This design was run with modified .lib files in place of the original ASAP7 PDK's. Gate delays, capacitances and power were changed (see the excerpt below), so these are not the results of the original ASAP7. The PDK's .lef, .gds and wire RC files are unchanged.

`src/rtl/fetch_pkg.sv`:
```
// fetch_pkg: shared constants and FSM state encoding for the instruction fetch queue.
package fetch_pkg;

  localparam int FQ_DEPTH = 4;
  localparam int FQ_AW    = 32;
  localparam int FQ_DW    = 32;

  typedef enum logic [1:0] {
    IDLE  = 2'd0,
    RUN   = 2'd1,
    FLUSH = 2'd2
  } fq_state_e;

  // Width of an occupancy counter able to hold every value from 0 to depth.
  function automatic int fq_cnt_w(input int depth);
    return $clog2(depth) + 1;
  endfunction

endpackage

```
`src/rtl/fetch_fifo.sv`:
```
// fetch_fifo: circular store of {instruction, fetch address + 1} pairs.
// State changes on the falling clock edge, like the rest of the fetch pipeline.
// Clear has priority over push and pop. A pop on empty is ignored.
module fetch_fifo
  import fetch_pkg::*;
#(
  parameter int DEPTH = FQ_DEPTH,
  parameter int AW    = FQ_AW,
  parameter int DW    = FQ_DW
) (
  input  logic                         clk,
  input  logic                         rst,
  input  logic                         clear_i,
  input  logic                         push_i,
  input  logic                         pop_i,
  input  logic [DW-1:0]                push_ir_i,
  input  logic [AW-1:0]                push_pc1_i,
  output logic [DW-1:0]                head_ir_o,
  output logic [AW-1:0]                head_pc1_o,
  output logic [fq_cnt_w(DEPTH)-1:0]   count_o
);

  localparam int PW = $clog2(DEPTH);
  localparam int CW = fq_cnt_w(DEPTH);

  logic [DW-1:0] ir_mem_q  [DEPTH];
  logic [AW-1:0] pc1_mem_q [DEPTH];
  logic [PW-1:0] wr_ptr_q, wr_ptr_d;
  logic [PW-1:0] rd_ptr_q, rd_ptr_d;
  logic [CW-1:0] count_q, count_d;
  logic          empty_s, full_s, push_ok_s, pop_ok_s;

  assign empty_s   = (count_q == {CW{1'b0}});
  assign full_s    = (count_q == CW'(DEPTH));
  assign pop_ok_s  = pop_i && !empty_s;
  assign push_ok_s = push_i && (!full_s || pop_ok_s);

  // Next pointer and occupancy; pointers wrap naturally because DEPTH is a power of two.
  always_comb begin
    wr_ptr_d = wr_ptr_q;
    rd_ptr_d = rd_ptr_q;
    count_d  = count_q;
    if (clear_i) begin
      wr_ptr_d = {PW{1'b0}};
      rd_ptr_d = {PW{1'b0}};
      count_d  = {CW{1'b0}};
    end else begin
      if (push_ok_s) wr_ptr_d = wr_ptr_q + PW'(1);
      else           wr_ptr_d = wr_ptr_q;
      if (pop_ok_s)  rd_ptr_d = rd_ptr_q + PW'(1);
      else           rd_ptr_d = rd_ptr_q;
      case ({push_ok_s, pop_ok_s})
        2'b10:   count_d = count_q + CW'(1);
        2'b01:   count_d = count_q - CW'(1);
        default: count_d = count_q;
      endcase
    end
  end

  // Pointer and occupancy registers with synchronous active-low reset.
  always_ff @(negedge clk) begin
    if (!rst) begin
      wr_ptr_q <= {PW{1'b0}};
      rd_ptr_q <= {PW{1'b0}};
      count_q  <= {CW{1'b0}};
    end else begin
      wr_ptr_q <= wr_ptr_d;
      rd_ptr_q <= rd_ptr_d;
      count_q  <= count_d;
    end
  end

  // Entry storage; contents are only visible while the entry is counted.
  always_ff @(negedge clk) begin
    if (push_ok_s && !clear_i) begin
      ir_mem_q[wr_ptr_q]  <= push_ir_i;
      pc1_mem_q[wr_ptr_q] <= push_pc1_i;
    end
  end

  assign head_ir_o  = empty_s ? {DW{1'b0}} : ir_mem_q[rd_ptr_q];
  assign head_pc1_o = empty_s ? {AW{1'b0}} : pc1_mem_q[rd_ptr_q];
  assign count_o    = count_q;

endmodule

```
`src/rtl/fetch_queue.sv`:
```
// fetch_queue: prefetches program-memory words into a small queue ahead of decode.
// Optional macro FETCH_BYPASS_EN forwards a response arriving at an empty queue
// straight to the outputs (latency 1); without it every response is enqueued first.
module fetch_queue
  import fetch_pkg::*;
#(
  parameter int DEPTH = FQ_DEPTH,
  parameter int AW    = FQ_AW,
  parameter int DW    = FQ_DW
) (
  input  logic                       clk,
  input  logic                       rst,
  output logic                       imem_req,
  output logic [AW-1:0]              imem_addr,
  input  logic [DW-1:0]              imem_rdata,
  input  logic                       redirect,
  input  logic [AW-1:0]              redirect_pc,
  output logic                       out_valid,
  input  logic                       out_ready,
  output logic [DW-1:0]              out_ir,
  output logic [AW-1:0]              out_pc_1,
  output logic [$clog2(DEPTH):0]     count
);

  localparam int CW = fq_cnt_w(DEPTH);

  fq_state_e     state_q, state_d;
  logic [AW-1:0] fetch_pc_q, fetch_pc_d;
  logic          inflight_q, inflight_d;

  logic [CW:0]   occ_s;
  logic          req_s, resp_s, push_s, pop_s, fifo_empty_s;
  logic [DW-1:0] fifo_ir_s;
  logic [AW-1:0] fifo_pc1_s;

  // Queued entries plus the outstanding read must stay below DEPTH so a push never overflows.
  assign occ_s        = {1'b0, count} + {{CW{1'b0}}, inflight_q};
  assign req_s        = (state_q == RUN) && !redirect && (occ_s < (CW+1)'(DEPTH));
  assign fifo_empty_s = (count == {CW{1'b0}});
  // fetch_pc already points one past the outstanding read, so it is that word's pc_1.
  assign resp_s       = inflight_q && !redirect;
  assign pop_s        = out_ready && !redirect && !fifo_empty_s;

  assign imem_req  = req_s;
  assign imem_addr = fetch_pc_q;

`ifdef FETCH_BYPASS_EN
  logic bypass_s;
  assign bypass_s  = fifo_empty_s && resp_s;
  assign push_s    = resp_s && !(bypass_s && out_ready);
  assign out_valid = !fifo_empty_s || bypass_s;
  assign out_ir    = bypass_s ? imem_rdata : fifo_ir_s;
  assign out_pc_1  = bypass_s ? fetch_pc_q : fifo_pc1_s;
`else
  assign push_s    = resp_s;
  assign out_valid = !fifo_empty_s;
  assign out_ir    = fifo_ir_s;
  assign out_pc_1  = fifo_pc1_s;
`endif

  // Next FSM state, fetch address and outstanding-read flag; redirect overrides normal sequencing.
  always_comb begin
    state_d    = state_q;
    fetch_pc_d = fetch_pc_q;
    inflight_d = 1'b0;
    if (redirect) begin
      state_d    = FLUSH;
      fetch_pc_d = redirect_pc;
    end else begin
      case (state_q)
        IDLE:    state_d = RUN;
        RUN:     state_d = RUN;
        FLUSH:   state_d = RUN;
        default: state_d = IDLE;
      endcase
      if (req_s) begin
        fetch_pc_d = fetch_pc_q + AW'(1);
        inflight_d = 1'b1;
      end else begin
        fetch_pc_d = fetch_pc_q;
        inflight_d = 1'b0;
      end
    end
  end

  // FSM and fetch-address registers; reset beats redirect and drops any pending response.
  always_ff @(negedge clk) begin
    if (!rst) begin
      state_q    <= IDLE;
      fetch_pc_q <= {AW{1'b0}};
      inflight_q <= 1'b0;
    end else begin
      state_q    <= state_d;
      fetch_pc_q <= fetch_pc_d;
      inflight_q <= inflight_d;
    end
  end

  fetch_fifo #(
    .DEPTH (DEPTH),
    .AW    (AW),
    .DW    (DW)
  ) u_fifo (
    .clk        (clk),
    .rst        (rst),
    .clear_i    (redirect),
    .push_i     (push_s),
    .pop_i      (pop_s),
    .push_ir_i  (imem_rdata),
    .push_pc1_i (fetch_pc_q),
    .head_ir_o  (fifo_ir_s),
    .head_pc1_o (fifo_pc1_s),
    .count_o    (count)
  );

endmodule

```
`config.mk`:
```
export PLATFORM = asap7
export DESIGN_NAME = fetch_queue
export DESIGN_NICKNAME = d
export VERILOG_FILES = /design/src/rtl/fetch_pkg.sv /design/src/rtl/fetch_fifo.sv /design/src/rtl/fetch_queue.sv
export SDC_FILE = /design/constraint.sdc
export NUM_CORES = 1
export LEC_CHECK = 0
export BUFFER_PORTS_ARGS = -buffer_cell BUFx2_ASAP7_75t_R
export CAP_MARGIN = 20
export CELL_PAD_IN_SITES_DETAIL_PLACEMENT = 0
export CELL_PAD_IN_SITES_GLOBAL_PLACEMENT = 1
export CORE_MARGIN = 1
export CORE_UTILIZATION = 30
export CORNER = WC
export CTS_BUF_LIST = BUFx4_ASAP7_75t_R
export CTS_CLUSTER_DIAMETER = 50
export DETAILED_ROUTE_END_ITERATION = 12
export GPL_TIMING_DRIVEN = 0
export PLACE_DENSITY = 0.68
export SLEW_MARGIN = 30
export SYNTH_ARGS = -nofsm -noshare
export SYNTH_HDL_FRONTEND = slang
export SYNTH_SLANG_ARGS = --single-unit
export WC_NLDM_LIB_FILES = /design/modified/asap7sc7p5t_AO_RVT_SS_nldm_211120.lib /design/modified/asap7sc7p5t_INVBUF_RVT_SS_nldm_220122.lib /design/modified/asap7sc7p5t_OA_RVT_SS_nldm_211120.lib /design/modified/asap7sc7p5t_SIMPLE_RVT_SS_nldm_211120.lib /design/modified/asap7sc7p5t_SEQ_RVT_SS_nldm_220123.lib
```
`constraint.sdc`:
```
# times in ps, capacitances in fF
create_clock -name clk -period 1270 [get_ports clk]
set_clock_uncertainty 5 [all_clocks]
set_input_delay 0 -clock clk [delete_from_list [all_inputs] [get_ports clk]]
set_output_delay 0 -clock clk [all_outputs]
set_load 10 [all_outputs]
```
`asap7_excerpts/config.mk`:
```
# Excerpt of asap7/config.mk
# The design's config.mk overrides what is set with ?=.
export DONT_USE_CELLS          = *x1p*_ASAP7* *xp*_ASAP7*
export DONT_USE_CELLS          += SDF* ICG*
export PLACE_DENSITY ?= 0.60
export MIN_ROUTING_LAYER       ?= M2
export MIN_CLK_ROUTING_LAYER   ?= M4
export MAX_ROUTING_LAYER       ?= M7
```
`asap7_excerpts/tech.lef`:
```
# Excerpt of asap7/lef/asap7_tech_1x_201209.lef
LAYER M2
  TYPE ROUTING ;
  DIRECTION HORIZONTAL ;
  WIDTH 0.018 ;
  PITCH 0.045 0.036 ;
END M2
LAYER M3
  TYPE ROUTING ;
  DIRECTION VERTICAL ;
  PITCH 0.036 ;
  WIDTH 0.018 ;
END M3
LAYER M4
  TYPE ROUTING ;
  DIRECTION HORIZONTAL ;
  PITCH 0.048 ;
  WIDTH 0.024 ;
END M4
LAYER M5
  TYPE ROUTING ;
  DIRECTION VERTICAL ;
  PITCH 0.048 ;
  WIDTH 0.024 ;
END M5
LAYER M6
  TYPE ROUTING ;
  DIRECTION HORIZONTAL ;
  PITCH 0.064 ;
  WIDTH 0.032 ;
END M6
LAYER M7
  TYPE ROUTING ;
  DIRECTION VERTICAL ;
  PITCH 0.064 ;
  WIDTH 0.032 ;
  TYPE ROUTING ;
  DIRECTION VERTICAL ;
END M7
# Excerpt of asap7/lef/asap7sc7p5t_28_R_1x_220121a.lef
SITE asap7sc7p5t
  CLASS CORE ;
  SIZE 0.054 BY 0.270 ;
END asap7sc7p5t
```
`asap7_excerpts/setRC.tcl`:
```
# Excerpt of asap7/setRC.tcl
# Resistance in kohm and capacitance in fF, per um of wire. Final timing uses extracted values instead.
set_layer_rc -layer M2 -resistance 4.62311E-02 -capacitance 1.84542E-01
set_layer_rc -layer M3 -resistance 3.63251E-02 -capacitance 1.53955E-01
set_layer_rc -layer M4 -resistance 2.03083E-02 -capacitance 1.89434E-01
set_layer_rc -layer M5 -resistance 1.93005E-02 -capacitance 1.71593E-01
set_layer_rc -layer M6 -resistance 1.18619E-02 -capacitance 1.76146E-01
set_layer_rc -layer M7 -resistance 1.25311E-02 -capacitance 1.47030E-01
set_wire_rc -signal -resistance 3.23151E-02 -capacitance 1.73323E-01
set_wire_rc -clock -resistance 5.13971E-02 -capacitance 1.44549E-01
```
`asap7_excerpts/modified/cells.lib`:
```
/* modified .lib: these are not the original PDK's values */
/* An excerpt, not the whole library; the values are the modified ones that the flow read. It holds,
   for a selection of cell families, the type with the most total area after synthesis. The tables
   are samples, cut to their first index points. Units and nominal conditions, the same in each
   file, are given once. Everything else is left out. */
/* /design/modified/asap7sc7p5t_AO_RVT_SS_nldm_211120.lib (modified) */
library (asap7sc7p5t_AO_RVT_SS_nldm_211120) {
  delay_model : table_lookup;
  capacitive_load_unit (1,ff);
  leakage_power_unit : "1pW";
  time_unit : "1ps";
  voltage_unit : "1V";
  nom_voltage : 0.63;
  lu_table_template (delay_template_7x7_x1) {
    variable_1 : input_net_transition;
    variable_2 : total_output_net_capacitance;
  }
  cell (AO21x1_ASAP7_75t_R) {
    area : 0.08748;
    leakage_power () {
      value : 1994.46;
    }
    pin (Y) {
      direction : output;
      function : "(A1 * A2) + (B)";
      max_capacitance : 46.08;
      timing () {
        related_pin : "A1";
        timing_sense : positive_unate;
        timing_type : combinational;
        cell_rise (delay_template_7x7_x1) {
          index_1 ("5, 10, 20");
          index_2 ("0.72, 1.44");
          values ( \
            "37.7768, 45.8155", \
            "39.71, 47.7534", \
            "43.4489, 51.4399" \
          );
        }
      }
    }
    pin (A1) {
      direction : input;
      capacitance : 0.596827;
    }
    pin (A2) {
      direction : input;
      capacitance : 0.612772;
    }
    pin (B) {
      direction : input;
      capacitance : 0.613804;
    }
  }
}
/* /design/modified/asap7sc7p5t_INVBUF_RVT_SS_nldm_220122.lib (modified) */
library (asap7sc7p5t_INVBUF_RVT_SS_nldm_211120) {
  lu_table_template (delay_template_7x7_x1) {
    variable_1 : input_net_transition;
    variable_2 : total_output_net_capacitance;
  }
  cell (BUFx2_ASAP7_75t_R) {
    area : 0.0729;
    leakage_power () {
      value : 1301.27;
    }
    pin (Y) {
      direction : output;
      function : "A";
      max_capacitance : 92.16;
      timing () {
        related_pin : "A";
        timing_sense : positive_unate;
        timing_type : combinational;
        cell_rise (delay_template_7x7_x1) {
          index_1 ("5, 10");
          index_2 ("1.44, 2.88, 5.76");
          values ( \
            "38.5632, 46.9336, 62.1973", \
            "41.5606, 49.9684, 65.0751" \
          );
        }
      }
    }
    pin (A) {
      direction : input;
      capacitance : 0.531825;
    }
  }
  cell (INVx1_ASAP7_75t_R) {
    area : 0.04374;
    leakage_power () {
      value : 792.017;
    }
    pin (Y) {
      direction : output;
      function : "!A";
      max_capacitance : 46.08;
      timing () {
        related_pin : "A";
        timing_sense : negative_unate;
        timing_type : combinational;
        cell_rise (delay_template_7x7_x1) {
          index_1 ("5, 10");
          index_2 ("0.72, 1.44, 2.88");
          values ( \
            "15.2021, 22.3736, 36.5344", \
            "17.9094, 25.1304, 39.3074" \
          );
        }
      }
    }
    pin (A) {
      direction : input;
      capacitance : 0.474588;
    }
  }
}
/* /design/modified/asap7sc7p5t_OA_RVT_SS_nldm_211120.lib (modified) */
library (asap7sc7p5t_OA_RVT_SS_nldm_211120) {
  lu_table_template (delay_template_7x7_x1) {
    variable_1 : input_net_transition;
    variable_2 : total_output_net_capacitance;
  }
  power_lut_template (power_template_7x7_x1) {
    variable_1 : input_transition_time;
    variable_2 : total_output_net_capacitance;
  }
  cell (OA21x2_ASAP7_75t_R) {
    area : 0.10206;
    leakage_power () {
      value : 1871.76;
    }
    pin (Y) {
      direction : output;
      function : "(A1 * B) + (A2 * B)";
      max_capacitance : 92.16;
      timing () {
        related_pin : "A1";
        timing_sense : positive_unate;
        timing_type : combinational;
        cell_rise (delay_template_7x7_x1) {
          index_1 ("5, 10, 20");
          index_2 ("1.44, 2.88, 5.76");
          values ( \
            "32.3111, 38.5195, 49.3555", \
            "33.9494, 40.1663, 51.0058", \
            "37.6433, 43.8306, 54.6784" \
          );
        }
      }
      internal_power () {
        related_pin : "B";
        when : "(!A1 * A2)";
        rise_power (power_template_7x7_x1) {
          index_1 ("5, 10, 20");
          index_2 ("1.44, 2.88, 5.76");
          values ( \
            "0.125265, 0.130768, 0.135895", \
            "0.123512, 0.128821, 0.134037", \
            "0.120552, 0.12536, 0.130568" \
          );
        }
      }
    }
    pin (A1) {
      direction : input;
      capacitance : 0.487355;
    }
    pin (A2) {
      direction : input;
      capacitance : 0.515778;
    }
    pin (B) {
      direction : input;
      capacitance : 0.505028;
    }
  }
}
/* /design/modified/asap7sc7p5t_SIMPLE_RVT_SS_nldm_211120.lib (modified) */
library (asap7sc7p5t_SIMPLE_RVT_SS_nldm_211120) {
  lu_table_template (delay_template_7x7_x1) {
    variable_1 : input_net_transition;
    variable_2 : total_output_net_capacitance;
  }
  power_lut_template (power_template_7x7_x1) {
    variable_1 : input_transition_time;
    variable_2 : total_output_net_capacitance;
  }
  cell (AND2x2_ASAP7_75t_R) {
    area : 0.08748;
    leakage_power () {
      value : 2168.12;
    }
    pin (Y) {
      direction : output;
      function : "(A * B)";
      max_capacitance : 92.16;
      timing () {
        related_pin : "A";
        timing_sense : positive_unate;
        timing_type : combinational;
        cell_rise (delay_template_7x7_x1) {
          index_1 ("5, 10");
          index_2 ("1.44, 2.88, 5.76");
          values ( \
            "54.68, 65.6439, 84.9547", \
            "57.4354, 68.394, 87.7183" \
          );
        }
      }
    }
    pin (A) {
      direction : input;
      capacitance : 0.420646;
    }
    pin (B) {
      direction : input;
      capacitance : 0.460965;
    }
  }
  cell (NAND2x1_ASAP7_75t_R) {
    area : 0.08748;
    leakage_power () {
      value : 938.308;
    }
    pin (Y) {
      direction : output;
      function : "(!A) + (!B)";
      max_capacitance : 46.08;
      timing () {
        related_pin : "A";
        timing_sense : negative_unate;
        timing_type : combinational;
        cell_rise (delay_template_7x7_x1) {
          index_1 ("5, 10");
          index_2 ("0.72, 1.44");
          values ( \
            "16.9077, 22.269", \
            "18.7649, 24.1722" \
          );
        }
      }
      internal_power () {
        related_pin : "B";
        rise_power (power_template_7x7_x1) {
          index_1 ("5, 10");
          index_2 ("0.72, 1.44, 2.88");
          values ( \
            "0.103739, 0.106984, 0.109344", \
            "0.0994783, 0.103541, 0.106355" \
          );
        }
      }
    }
    pin (A) {
      direction : input;
      capacitance : 0.786164;
    }
    pin (B) {
      direction : input;
      capacitance : 0.785777;
    }
  }
  cell (NOR2x1_ASAP7_75t_R) {
    area : 0.08748;
    leakage_power () {
      value : 892.67;
    }
    pin (Y) {
      direction : output;
      function : "(!A * !B)";
      max_capacitance : 46.08;
      timing () {
        related_pin : "A";
        timing_sense : negative_unate;
        timing_type : combinational;
        cell_rise (delay_template_7x7_x1) {
          index_1 ("5, 10, 20");
          index_2 ("0.72, 1.44, 2.88");
          values ( \
            "21.3354, 28.45, 42.5241", \
            "23.8325, 30.9999, 45.1318", \
            "28.1554, 35.3764, 49.5942" \
          );
        }
      }
    }
    pin (A) {
      direction : input;
      capacitance : 1.05303;
    }
    pin (B) {
      direction : input;
      capacitance : 1.07033;
    }
  }
  cell (OR3x1_ASAP7_75t_R) {
    area : 0.08748;
    leakage_power () {
      value : 1081.57;
    }
    pin (Y) {
      direction : output;
      function : "(A) + (B) + (C)";
      max_capacitance : 46.08;
      timing () {
        related_pin : "A";
        timing_sense : positive_unate;
        timing_type : combinational;
        cell_rise (delay_template_7x7_x1) {
          index_1 ("5, 10");
          index_2 ("0.72, 1.44, 2.88");
          values ( \
            "37.9241, 47.5316, 65.9416", \
            "41.3621, 51.0169, 69.5136" \
          );
        }
      }
    }
    pin (A) {
      direction : input;
      capacitance : 0.450327;
    }
    pin (B) {
      direction : input;
      capacitance : 0.41894;
    }
    pin (C) {
      direction : input;
      capacitance : 0.419368;
    }
  }
  cell (XNOR2x2_ASAP7_75t_R) {
    area : 0.16038;
    leakage_power () {
      value : 4231.15;
    }
    pin (Y) {
      direction : output;
      function : "(A * B) + (!A * !B)";
      max_capacitance : 92.16;
      timing () {
        related_pin : "A";
        timing_sense : positive_unate;
        timing_type : combinational;
        when : "B";
        cell_rise (delay_template_7x7_x1) {
          index_1 ("5, 10, 20");
          index_2 ("1.44, 2.88, 5.76");
          values ( \
            "61.5515, 72.9108, 92.5378", \
            "64.1059, 75.4693, 95.0981", \
            "69.1405, 80.483, 100.118" \
          );
        }
      }
    }
    pin (A) {
      direction : input;
      capacitance : 1.01045;
    }
    pin (B) {
      direction : input;
      capacitance : 0.961846;
    }
  }
}
/* /design/modified/asap7sc7p5t_SEQ_RVT_SS_nldm_220123.lib (modified) */
library (asap7sc7p5t_SEQ_RVT_SS_nldm_220123) {
  lu_table_template (delay_template_7x7) {
    variable_1 : input_net_transition;
    variable_2 : total_output_net_capacitance;
  }
  power_lut_template (passive_power_template_7x1) {
    variable_1 : input_transition_time;
  }
  cell (DFFLQNx1_ASAP7_75t_R) {
    area : 0.2916;
    leakage_power () {
      value : 3809.37;
    }
    pin (QN) {
      direction : output;
      function : "IQN";
      max_capacitance : 46.08;
      timing () {
        related_pin : "CLK";
        timing_sense : non_unate;
        timing_type : falling_edge;
        cell_rise (delay_template_7x7) {
          index_1 ("5, 10, 20");
          index_2 ("0.72, 1.44, 2.88");
          values ( \
            "120.003, 133.507, 155.382", \
            "122.916, 136.419, 158.291", \
            "128.765, 142.309, 164.174" \
          );
        }
      }
    }
    pin (CLK) {
      direction : input;
      capacitance : 0.446186;
      internal_power () {
        when : "(!D * !QN)";
        rise_power (passive_power_template_7x1) {
          index_1 ("5, 10");
          values ( \
            "0.217473, 0.216367" \
          );
        }
      }
    }
    pin (D) {
      direction : input;
      capacitance : 0.513692;
    }
    ff (IQN,IQNN) {
      clocked_on : "!CLK";
      next_state : "!D";
    }
  }
}
```
# results with the modified .lib
# Yosys cells after proc, flatten, opt, wreduce, memory -nomap -nowiden
# Memory sizes are Yosys's and may differ from the RTL's. A register that Yosys moved wholly into a read port is not among the register bits.
# Cells that the tools add are included.
classes:
  addsub: 6
  magnitude_cmp: 1
  n_eq_ne: 5
  muxes: 14
  bitwise_logic: 1
  reduce_logical: 18
ops:
  columns: ["op", "count"]
  rows:
  - ["$mux W32", 4]
  - ["$add A32 B1 Y32 const B", 1]
  - ["$mux W2", 5]
  - ["$logic_and A1 B1 Y1", 8]
  - ["$pmux W3 S2", 1]
  - ["$add A2 B1 Y2 const B", 2]
  - ["$add A3 B1 Y4", 1]
  - ["$eq A2 B1 Y1 const B", 2]
  - ["$eq A2 B2 Y1 const B", 2]
  - ["$lt A4 B3 Y1 const B", 1]
  - ["$mux W1", 4]
  - ["$reduce_bool A2 Y1", 2]
  - ["$add A3 B1 Y3 const B", 1]
  - ["$eq A3 B3 Y1 const B", 1]
  - ["$logic_not A1 Y1", 3]
  - ["$logic_not A3 Y1", 1]
  - ["$reduce_or A3 Y1", 1]
  - ["$sub A3 B1 Y3 const B", 1]
  - ["$logic_not A2 Y1", 1]
  - ["$reduce_or A2 Y1", 1]
  - ["$logic_or A1 B1 Y1", 1]
  - ["$not A1 Y1", 1]
word_totals:
  reg_bits: 42
  mem_bits_rw: 256
  wordCells: 54
  memories: 2
memory_table:
  columns: ["memory", "depth", "word_bits", "read_ports", "rd_ports_with_merged_regs", "write_ports", "line", "source"]
  rows:
  - ["u_fifo.ir_mem_q", 4, 32, 1, 1, 1, "fetch_fifo.sv:26", "logic [DW-1:0] ir_mem_q [DEPTH];"]
  - ["u_fifo.pc1_mem_q", 4, 32, 1, 1, 1, "fetch_fifo.sv:27", "logic [AW-1:0] pc1_mem_q [DEPTH];"]

# Longest topological paths before layout
depth:
  ltp_word: 9
  depth_mapped: 9
  mapped_depth_nobuf: 7

# By module
# Synthesis repeated with hierarchy kept, for this count alone.
unflattened:
  cells_unflattened: 1852
  area_unflattened_um2: 227.142
by_module_without_submodules:
  columns: ["module", "instances", "cells_each", "area_per_inst_um2", "seq_area_each_um2"]
  rows:
  - ["fetch_fifo", 1, 1564, 193.754, 77.274]
  - ["fetch_queue", 1, 288, 33.388, 10.206]

# Use of the excerpt's cells after synthesis
synth_cell_usage:
  columns: ["cell_type", "count", "area_um2"]
  rows:
  - ["DFFLQNx1", 300, 87.480]
  - ["NAND2x1", 263, 23.007]
  - ["OA21x2", 210, 21.433]
  - ["AO21x1", 137, 11.985]
  - ["BUFx2", 127, 9.258]
  - ["INVx1", 173, 7.567]
  - ["AND2x2", 81, 7.086]
  - ["NOR2x1", 76, 6.648]
  - ["OR3x1", 23, 2.012]
  - ["XNOR2x2", 9, 1.443]
  - ["types not in the excerpt (23)", 244, 29.087]
  - ["total", 1643, 207.007]

# results with the modified .lib
==> impl_metrics.ini <==
[worst_setup_path]
rr_worst_depth = 8
r2r-start = imem_addr[8]
worstSetupStartpointType = register
r2r-end = imem_addr[28]
crit_start = u_fifo.count_o[0]
cp-end-kind = output port
cp-endpoint = imem_req
rrSetupSlack_ps = 169
worstPathMaxFanout = 4
worstSetupPathType = register to output port
worst-endpoint-required_ps = 1265
crit_arrival_ps = 1511

[cells_and_area]
fillers = 3329
num_antenna_cells = 0
nets = 2016
final_util_pct = 38.22
area_growth_pct = 25.33
drive_gt1_share_pct = 48.58

[global_routing]
grtUsagem2_pct = 21.33
m4_usage_pct = 2.457
top_usage_layer = M2
grt_pass1_vias = 14348
grt_start_max_net_pins = 14
grtUsageTotal_pct = 8.791
grtUsagem3_pct = 17.05
grt_pass1_wl_mm = 8.614
overflow = 0

[synth]
synth_cells = 1643
synth_area_leaders = DFFLQNx1 42%, NAND2x1 11%, OA21x2 10%
avgSynthCellArea_um2 = 0.1260
synth-seq-area-share_pct = 42.26
ys.warnings.count = 1
synth_top_cell_area_share_pct = 42.26
synth.most_common_cell = DFFLQNx1
yosys.area.top_type = DFFLQNx1
synth_common_cells = 300 x DFFLQNx1, 263 x NAND2x1, 210 x OA21x2
ys_async_sr_fraction_pct = 0
synth_cell_type_count = 33
syn_nets = 1711
synth_area_um2 = 207.0
ys_seq_elements = 300
synth-main-ff-cell = DFFLQNx1

[floorplan]
start_util_pct = 30.49
ioPinCount = 169
core_area_um2 = 678.8
rows = 96
dieArea_um2 = 799.1
fp.dieH_um = 28.27
die_width_um = 28.27

[place]
port_buffers = 167
place_hpwl_mm = 4.060
gp_congestion = 0.5790

[sta]
final-hold-violation-count = 0
relSlewSlack_pct = 43.61
rsz0062_at_grt = yes
max_slew.worst_pin.slew_ps = 180.5
finalWorstSetupSlack_ps = -245.6
setup_viol = 68
timing.final.max_slew_violations = 0

[clock_tree]
cts.clk_slew.worst_paths_ps = 39
cts_max_level = 2
clock_sinks = 300
cts_buffer_depth = 3
cts_buffers = 53
cts_tree = done
postCtsHoldBufs = 0
clock_latency_ps = 282
cts-root-buf = BUFx4

[routing]
wirelength_mm = 6.074
wl_m3_mm = 2.781
wl_m4_um = 587
drt_iter0_markers = 222
drtAntennaViolNets = 0
via_count = 16136
wl_m2_mm = 2.495
routed_via_density = 7.278
drc = 0
wl_per_cell_um = 2.740
drtPass1Iterations = 4

[power]
p_comb_share_pct = 22.8
p_switching_mw = 0.1313
powerDensity_nw_per_um2 = 1454
internal-power_mw = 0.2423
seqPwrFrac_pct = 45.1
pwr-share-clk_pct = 32.1
swShare_pct = 34.79
total_power_mw = 0.3773
leakagePower_nw = 3715
ir_worst_vdd_mv = 0.6165

[run_status]
status = finished, violations left
violations = negative setup slack

[worst_hold_path]
min_path_type = register to register
hold_start = state_q[1]
hold_depth = 1

[run]
maxCapViolations = 0
## flip-flops by register name, summed over array words and instances (netlist names), named ones only
name	count
u_fifo.wr_ptr_q	2
imem_addr	32
state_q	2
u_fifo.pc1_mem_q	128
inflight_q	1
u_fifo.ir_mem_q	128
u_fifo.rd_ptr_q	2
u_fifo.count_o	3
## metrics by stage
| step | instance area [um2] | cells | TNS [ps] | hold slack [ps] | worst slack (ps) |
|---|---|---|---|---|---|
| after floorplan | 207.1 | 1643 | 0 | 137.7 | 6.780 |
| after global placement | 226.3 | 2051 | -26099 | 145.0 | -179.2 |
| after detailed placement | 226.3 | 2051 | -27749 | 143.9 | -188.9 |
| after CTS | 251.4 | 2185 | -15597 | 143.4 | -242.8 |
| after global routing | 259.4 | 2217 | -17381 | 147.7 | -270.8 |
| final | 259.4 | 2217 | -14705 | 144.0 | -245.6 |
## worst min path at each step
| stage | end | slack, ps |
|---|---|---|
| final | state_q[0] | 144 |
| after global routing | state_q[0] | 148 |
| after CTS | state_q[0] | 143 |
| after detailed placement | state_q[0] | 144 |
| after global placement | state_q[0] | 145 |
| after floorplan | state_q[0] | 138 |
## per-layer routing
layer  up-vias  part of all wire, %
M6           0                    0
M5           0                  3.5
M2        8915                   41
M4         150                  9.7
M1        6095                    -
M3         976                   46
M7           -                    0
## cell families (layout without fill, tap and decap cells)
kind of cell	count (synthesis)	after routing	synth area share, %
AO/OA/AOI/OAI	533	533	27.14
XOR/XNOR	12	12	0.9438
buffers and inverters	308	641	8.494
flip-flops	300	300	42.26
AND/OR/NAND/NOR	490	490	21.16
## area by class of cell
cell class / count / area [um2] / area share (%)
Multi-Input combinational cell: 1035 / 102.6 / 39.56
Sequential cell: 300 / 87.76 / 33.83
Timing Repair Buffer: 256 / 30.94 / 11.93
Buffer: 127 / 15.18 / 5.850
Inverter: 175 / 9.025 / 3.479
Tap cell: 241 / 7.028 / 2.709
Clock buffer: 53 / 5.409 / 2.085
Clock inverter: 30 / 1.458 / 0.5620
## placed cells by master, fill, tap and decap left out, types with 3 or more instances in the layout
master	count
INVx4	16
OA211x2	133
BUFx6f	78
NAND2x2	12
OR2x2	5
NAND2x1	251
AOI211x1	9
INVx2	22
AO221x1	3
OA21x2	210
INVx1	158
BUFx2	223
AO222x2	5
AO32x1	18
DFFLQNx2	19
INVx5	3
OR3x1	23
INVx3	4
AND4x1	3
OR4x1	9
OAI21x1	7
AND3x1	12
BUFx12f	63
NOR3x1	4
XNOR2x2	9
NOR2x1	76
OR5x1	7
BUFx3	9
AO21x1	137
DFFLQNx1	281
AND2x2	81
AND5x1	4
BUFx4f	10
BUFx4	53
AO22x1	9
## critical path: stages, from the launching register on
cell and delay (ps):
DFFLQNx1 145, BUFx3 70, NOR3x1 34, OR5x1 179
INVx2 50, BUFx6f 63, BUFx12f 53
## power groups by stage
| stage | logic [mW] | clock network, mW | registers, mW |
|---|---|---|---|
| 2_1_floorplan | 0.0636 | 0 | 0.174 |
| 3_3_place_gp | 0.0740 | 0 | 0.176 |
| 3_5_place_dp | 0.0743 | 0 | 0.176 |
| 4_1_cts | 0.0822 | 0.124 | 0.169 |
| 5_1_grt | 0.0902 | 0.132 | 0.171 |
| 6_report | 0.0861 | 0.121 | 0.170 |
## repair_timing
item                                    in CTS  in global routing
resized for setup                          493                119
pin swaps                                   16                 27
endpoints found under the setup margin     101                101
setup buffers                               46                 33
hold endpoints to repair                     0                  0
cloned                                       5                  5
(Power assumes the default switching activity.)
